==> src/rtl/stopwatch_up.sv <==
// Count-up BCD stopwatch, 0:00 to D2_LIMIT:59, with start/pause, clear and lap freeze.
// Runs in the control clock domain; tick is a one-cycle 1 Hz enable.
module stopwatch_up #(
    parameter int LED_W    = 16,
    parameter int D2_LIMIT = 1
) (
    input  logic             clk,
    input  logic             rst_n,
    input  logic             tick,
    input  logic             start_pulse,
    input  logic             lap_pulse,
    input  logic             clear_pulse,
    output logic [3:0]       digit2,
    output logic [3:0]       digit1,
    output logic [3:0]       digit0,
    output logic             running,
    output logic             lap_active,
    output logic [LED_W-1:0] led
);

    localparam logic [3:0] D2_MAX = 4'(D2_LIMIT);

    typedef enum logic [1:0] {
        IDLE,
        RUN,
        PAUSE,
        DONE
    } state_t;

    state_t      state;
    logic [3:0]  cnt2;
    logic [3:0]  cnt1;
    logic [3:0]  cnt0;
    logic [11:0] snap;
    logic        lap_hold;

    logic [3:0]  nx2;
    logic [3:0]  nx1;
    logic [3:0]  nx0;
    logic        nx_full;
    logic        inc_full;

    // BCD increment with carry through the 9 and 5 digit limits
    always_comb begin
        nx2 = cnt2;
        nx1 = cnt1;
        nx0 = cnt0;
        if (cnt0 == 4'd9) begin
            nx0 = 4'd0;
            if (cnt1 == 4'd5) begin
                nx1 = 4'd0;
                nx2 = cnt2 + 4'd1;
            end else begin
                nx1 = cnt1 + 4'd1;
            end
        end else begin
            nx0 = cnt0 + 4'd1;
        end
        nx_full  = (nx2 == D2_MAX) && (nx1 == 4'd5) && (nx0 == 4'd9);
        inc_full = tick && nx_full;
    end

    always_ff @(posedge clk or negedge rst_n) begin
        if (!rst_n) begin
            state    <= IDLE;
            cnt2     <= 4'd0;
            cnt1     <= 4'd0;
            cnt0     <= 4'd0;
            snap     <= 12'd0;
            lap_hold <= 1'b0;
            running  <= 1'b0;
            led      <= '0;
        end else if (clear_pulse) begin
            state    <= IDLE;
            cnt2     <= 4'd0;
            cnt1     <= 4'd0;
            cnt0     <= 4'd0;
            lap_hold <= 1'b0;
            running  <= 1'b0;
            led      <= '0;
        end else begin
            unique case (state)
                IDLE: begin
                    if (start_pulse) begin
                        state   <= RUN;
                        running <= 1'b1;
                    end
                end
                RUN: begin
                    if (tick) begin
                        cnt2 <= nx2;
                        cnt1 <= nx1;
                        cnt0 <= nx0;
                    end
                    if (lap_pulse && !lap_hold) begin
                        snap     <= {cnt2, cnt1, cnt0};
                        lap_hold <= 1'b1;
                    end else if (lap_pulse) begin
                        lap_hold <= 1'b0;
                    end
                    // Full scale overrides both a coincident pause and lap
                    if (inc_full) begin
                        state    <= DONE;
                        running  <= 1'b0;
                        led      <= '1;
                        lap_hold <= 1'b0;
                    end else if (start_pulse) begin
                        state   <= PAUSE;
                        running <= 1'b0;
                    end
                end
                PAUSE: begin
                    if (lap_pulse && lap_hold) begin
                        lap_hold <= 1'b0;
                    end
                    if (start_pulse) begin
                        state   <= RUN;
                        running <= 1'b1;
                    end
                end
                DONE: begin
                    state <= DONE;
                end
            endcase
        end
    end

    assign digit2     = lap_hold ? snap[11:8] : cnt2;
    assign digit1     = lap_hold ? snap[7:4]  : cnt1;
    assign digit0     = lap_hold ? snap[3:0]  : cnt0;
    assign lap_active = lap_hold;

endmodule

==> config.mk <==
export PLATFORM = ihp-sg13g2
export DESIGN_NAME = stopwatch_up
export DESIGN_NICKNAME = d
export VERILOG_FILES = /design/src/rtl/stopwatch_up.sv
export SDC_FILE = /design/constraint.sdc
export NUM_CORES = 1
export LEC_CHECK = 0
export BUFFER_PORTS_ARGS = -buffer_cell sg13g2_buf_2
export CORE_MARGIN = 17
export CORE_UTILIZATION = 43
export CTS_BUF_LIST = sg13g2_buf_8
export DETAILED_ROUTE_END_ITERATION = 7
export GPL_TIMING_DRIVEN = 0
export PLACE_DENSITY_LB_ADDON = 0.05
export RECOVER_POWER = 25
export SLEW_MARGIN = 20
export SYNTH_ARGS = -nofsm -noshare
export SYNTH_HDL_FRONTEND = slang
export SYNTH_SLANG_ARGS = --single-unit
==> constraint.sdc <==
create_clock -name clk -period 1.6 [get_ports clk]
set_clock_uncertainty 0.2 [all_clocks]
set_input_delay 0.32 -clock clk [delete_from_list [all_inputs] [get_ports clk]]
set_output_delay 0.32 -clock clk [all_outputs]
set_load 0.005 [all_outputs]
==> out/results.ini <==
[clock_network]
cts_made_buffers=9
clock_latency_ns=0.17
clk_pin_slew_worst_paths_ns=0.02
clockBufferDepth=2
hold_buffers=0
cts_tree=built
clkSinkCount=29
h-tree-depth=3
root_buffer=buf_8

[setup_path]
start_kind=register
crit_fanout=8
ff2ff_setup_slack_ns=0.10
critPathKind=reg2out
end_kind=output pin
cp.required_ns=1.08
arrival_ns=1.00

[power_and_ir_drop]
ir_worst_vdd_uv=4830
power_frac_clock_pct=36.4
power_frac_seq_pct=57.8
switching_share_pct=15.9
power_density_mw_per_mm2=496
p_sw_mw=0.277
p_comb_share_pct=5.8
p_int_mw=1.47
leakagePower_nw=180

[synth]
synthTopCellsByArea=dfrbpq_1, mux2_1, buf_1
syn_area_mm2=0.00282
avgSynthCellArea_um2=17.4
synth_cell_types=25
post-synth-top-area-fraction_pct=50.3
ys_warn_count=1
synth-simple-area-share_pct=17.7
synthMuxAreaShare_pct=14.8
synth_compound_area_share_pct=8.22
synthXorXnorAreaFrac_pct=1.54
netlist_instances=162
synth_flop_cell=dfrbpq_1
seq_area_frac_synth_pct=50.3
synth_comb_area_leader=simple AND/OR/NAND/NOR gates
ys_seq_elements=29
synth_top_area_cell=dfrbpq_1
syn-num-nets=168

[cells_and_area]
nNetsFinal=230
n_antenna_cell=0
synthToLayoutAreaGrowth_pct=24.7
drive_gt1_share_pct=23.1
fin_util_pct=57.8
final_cell_count_no_fill=225
fillers=350

[route]
drt-initial-drc-count=75
drtPass1Iterations=4
wl_mm=5.46
drc_errors=0
wire_per_inst_um=24.3
detail-route-antenna-nets=0
viasPerCell=5.74
vias=1291

[placed_design]
globalplace.congestion=0.454
portBuffers=35
place_inst=212
hpwlAfterDp_mm=4.14

[die]
coreArea_mm2=0.00610
die_area_mm2=0.0132
dieHeight_um=115
start_util_pct=46.3
pin_count=36
std_cell_rows=20
taps=0
die_w_um=115

[grt]
grt_pass1_wl_mm=8.47
track_usage_pct=6.01
grt_max_degree=9
antenna_found_initial=0
grt_pass1_vias=1326
grt-ovfl-total=0

[timing]
max_slew_margin_pct=89.0
post-route-period-util_pct=95.0
layout_min_cycle_time_ns=1.52
setup_viol=0
rsz0062_at_grt=false
worst_slew_pin_slew_ns=0.276
max_freq_mhz=658
fin_tns_setup_ns=0
maxSlewViolCount=0
hold_viol_final=0
drv_fanout=0

[status]
outcome=finished clean

[hold_path]
hold_path.class=reg2reg

[run]
drv_cap=0

[power groups by stage]
stage                     clock network, mW  registers, mW  logic, mW
after floorplan                           0           1.02     0.0531
after global placement                    0           1.02     0.0833
after detailed placement                  0           1.02     0.0926
after CTS                             0.649           1.01     0.0977
after global routing                  0.674           1.01      0.111
final                                 0.635           1.01      0.101
[placed cells by master (no fill, tap or decap)]
cell type,n
a21o_1,2
nor2_2,1
nor4_1,4
or3_1,4
mux2_1,23
nor3_1,3
and2_1,1
o21ai_1,12
buf_4,3
xnor2_1,3
or2_1,1
buf_8,10
a21oi_1,8
buf_1,31
a221oi_1,1
nand2_1,11
nand2b_1,5
nor2_1,9
or4_1,2
buf_2,38
nand3_1,2
a22oi_1,1
inv_1,10
nor2b_1,7
and4_1,1
nand3b_1,3
dfrbpq_1,29
[final cells by class]
class	instances	area (um^2)	area share, %
flip-flops and latches	29	1420	40.3
multi-input cells	104	1200	34.0
repair buffers	51	464	13.2
clock buffers	9	212	6.03
plain buffers	22	172	4.89
inverters	7	38.1	1.08
clock inverters	3	16.3	0.464
[path summary, 6_finish.rpt]
kind	startpoint	endpoint	depth (start not counted)
worst max-delay path	lap_active	digit2[1]	6
worst min-delay path	snap[8]	snap[8]	1
worst max register to register	state[0]	snap[10]	6
worst min register to register	snap[8]	snap[8]	1
max in group asynchronous	rst_n	cnt0[1]	3
min in group asynchronous	rst_n	cnt2[2]	3
[logic make-up (layout without fill, tap and decap cells)]
| family | count (synthesis) | count (layout) |
|---|---|---|
| and+or+nand+nor | 54 | 54 |
| DFF | 29 | 29 |
| buffers and inverters | 29 | 92 |
| AOI/OAI and AO/OA | 24 | 24 |
| muxes | 23 | 23 |
| xor gates and xnor gates | 3 | 3 |
[timing repair]
action                     in CTS  in global routing
setup buffers                   0                  1
setup endpoints to repair      13                 15
hold endpoints to repair        0                  0
gates resized for setup         7                  2
[routing by layer]
layer,track usage [%],up-vias,routed length [um]
Metal4,0,0,41
Metal5,0,-,0
Metal2,14.7,585,2850
Metal3,9.90,15,2560
Metal1,-,691,-
[critical path, stage by stage (launching register included)]
cell and delay (ns):
dfrbpq_1 0.18, buf_2 0.11, buf_8 0.09, buf_2 0.09, buf_4 0.12, mux2_1 0.16
buf_2 0.08
[flip-flops by register name, indices dropped and copies added, names as in the netlist]
register / count
snap: 12
cnt0: 4
cnt1: 4
cnt2: 4
state: 2
lap_active: 1
led: 1
running: 1
[stage by stage]
step | hold slack, ns | total power [mW] | setup WS (ns) | cell area, um^2
3_3_place_gp | 0.109 | 1.10 | 0.0582 | 3140
4_1_cts | 0.118 | 1.76 | 0.0266 | 3500
5_1_grt | 0.125 | 1.80 | 0.00212 | 3520
6_report | 0.115 | 1.75 | 0.0793 | 3520
2_1_floorplan | 0.0990 | 1.07 | 0.257 | 2820
3_5_place_dp | 0.111 | 1.11 | -0.171 | 3250
[synthesized netlist by cell type (all sizes together) (2+ instances only)]
| library cell | n |
|---|---|
| dfrbpq | 29 |
| mux2 | 23 |
| buf | 22 |
| o21ai | 12 |
| nand2 | 11 |
| nor2 | 10 |
| a21oi | 8 |
| inv | 7 |
| nor2b | 7 |
| nand2b | 5 |
| nor4 | 4 |
| or3 | 4 |
| nand3b | 3 |
| nor3 | 3 |
| xnor2 | 3 |
| a21o | 2 |
| nand3 | 2 |
| or4 | 2 |
Power figures use the tool's default switching activity.
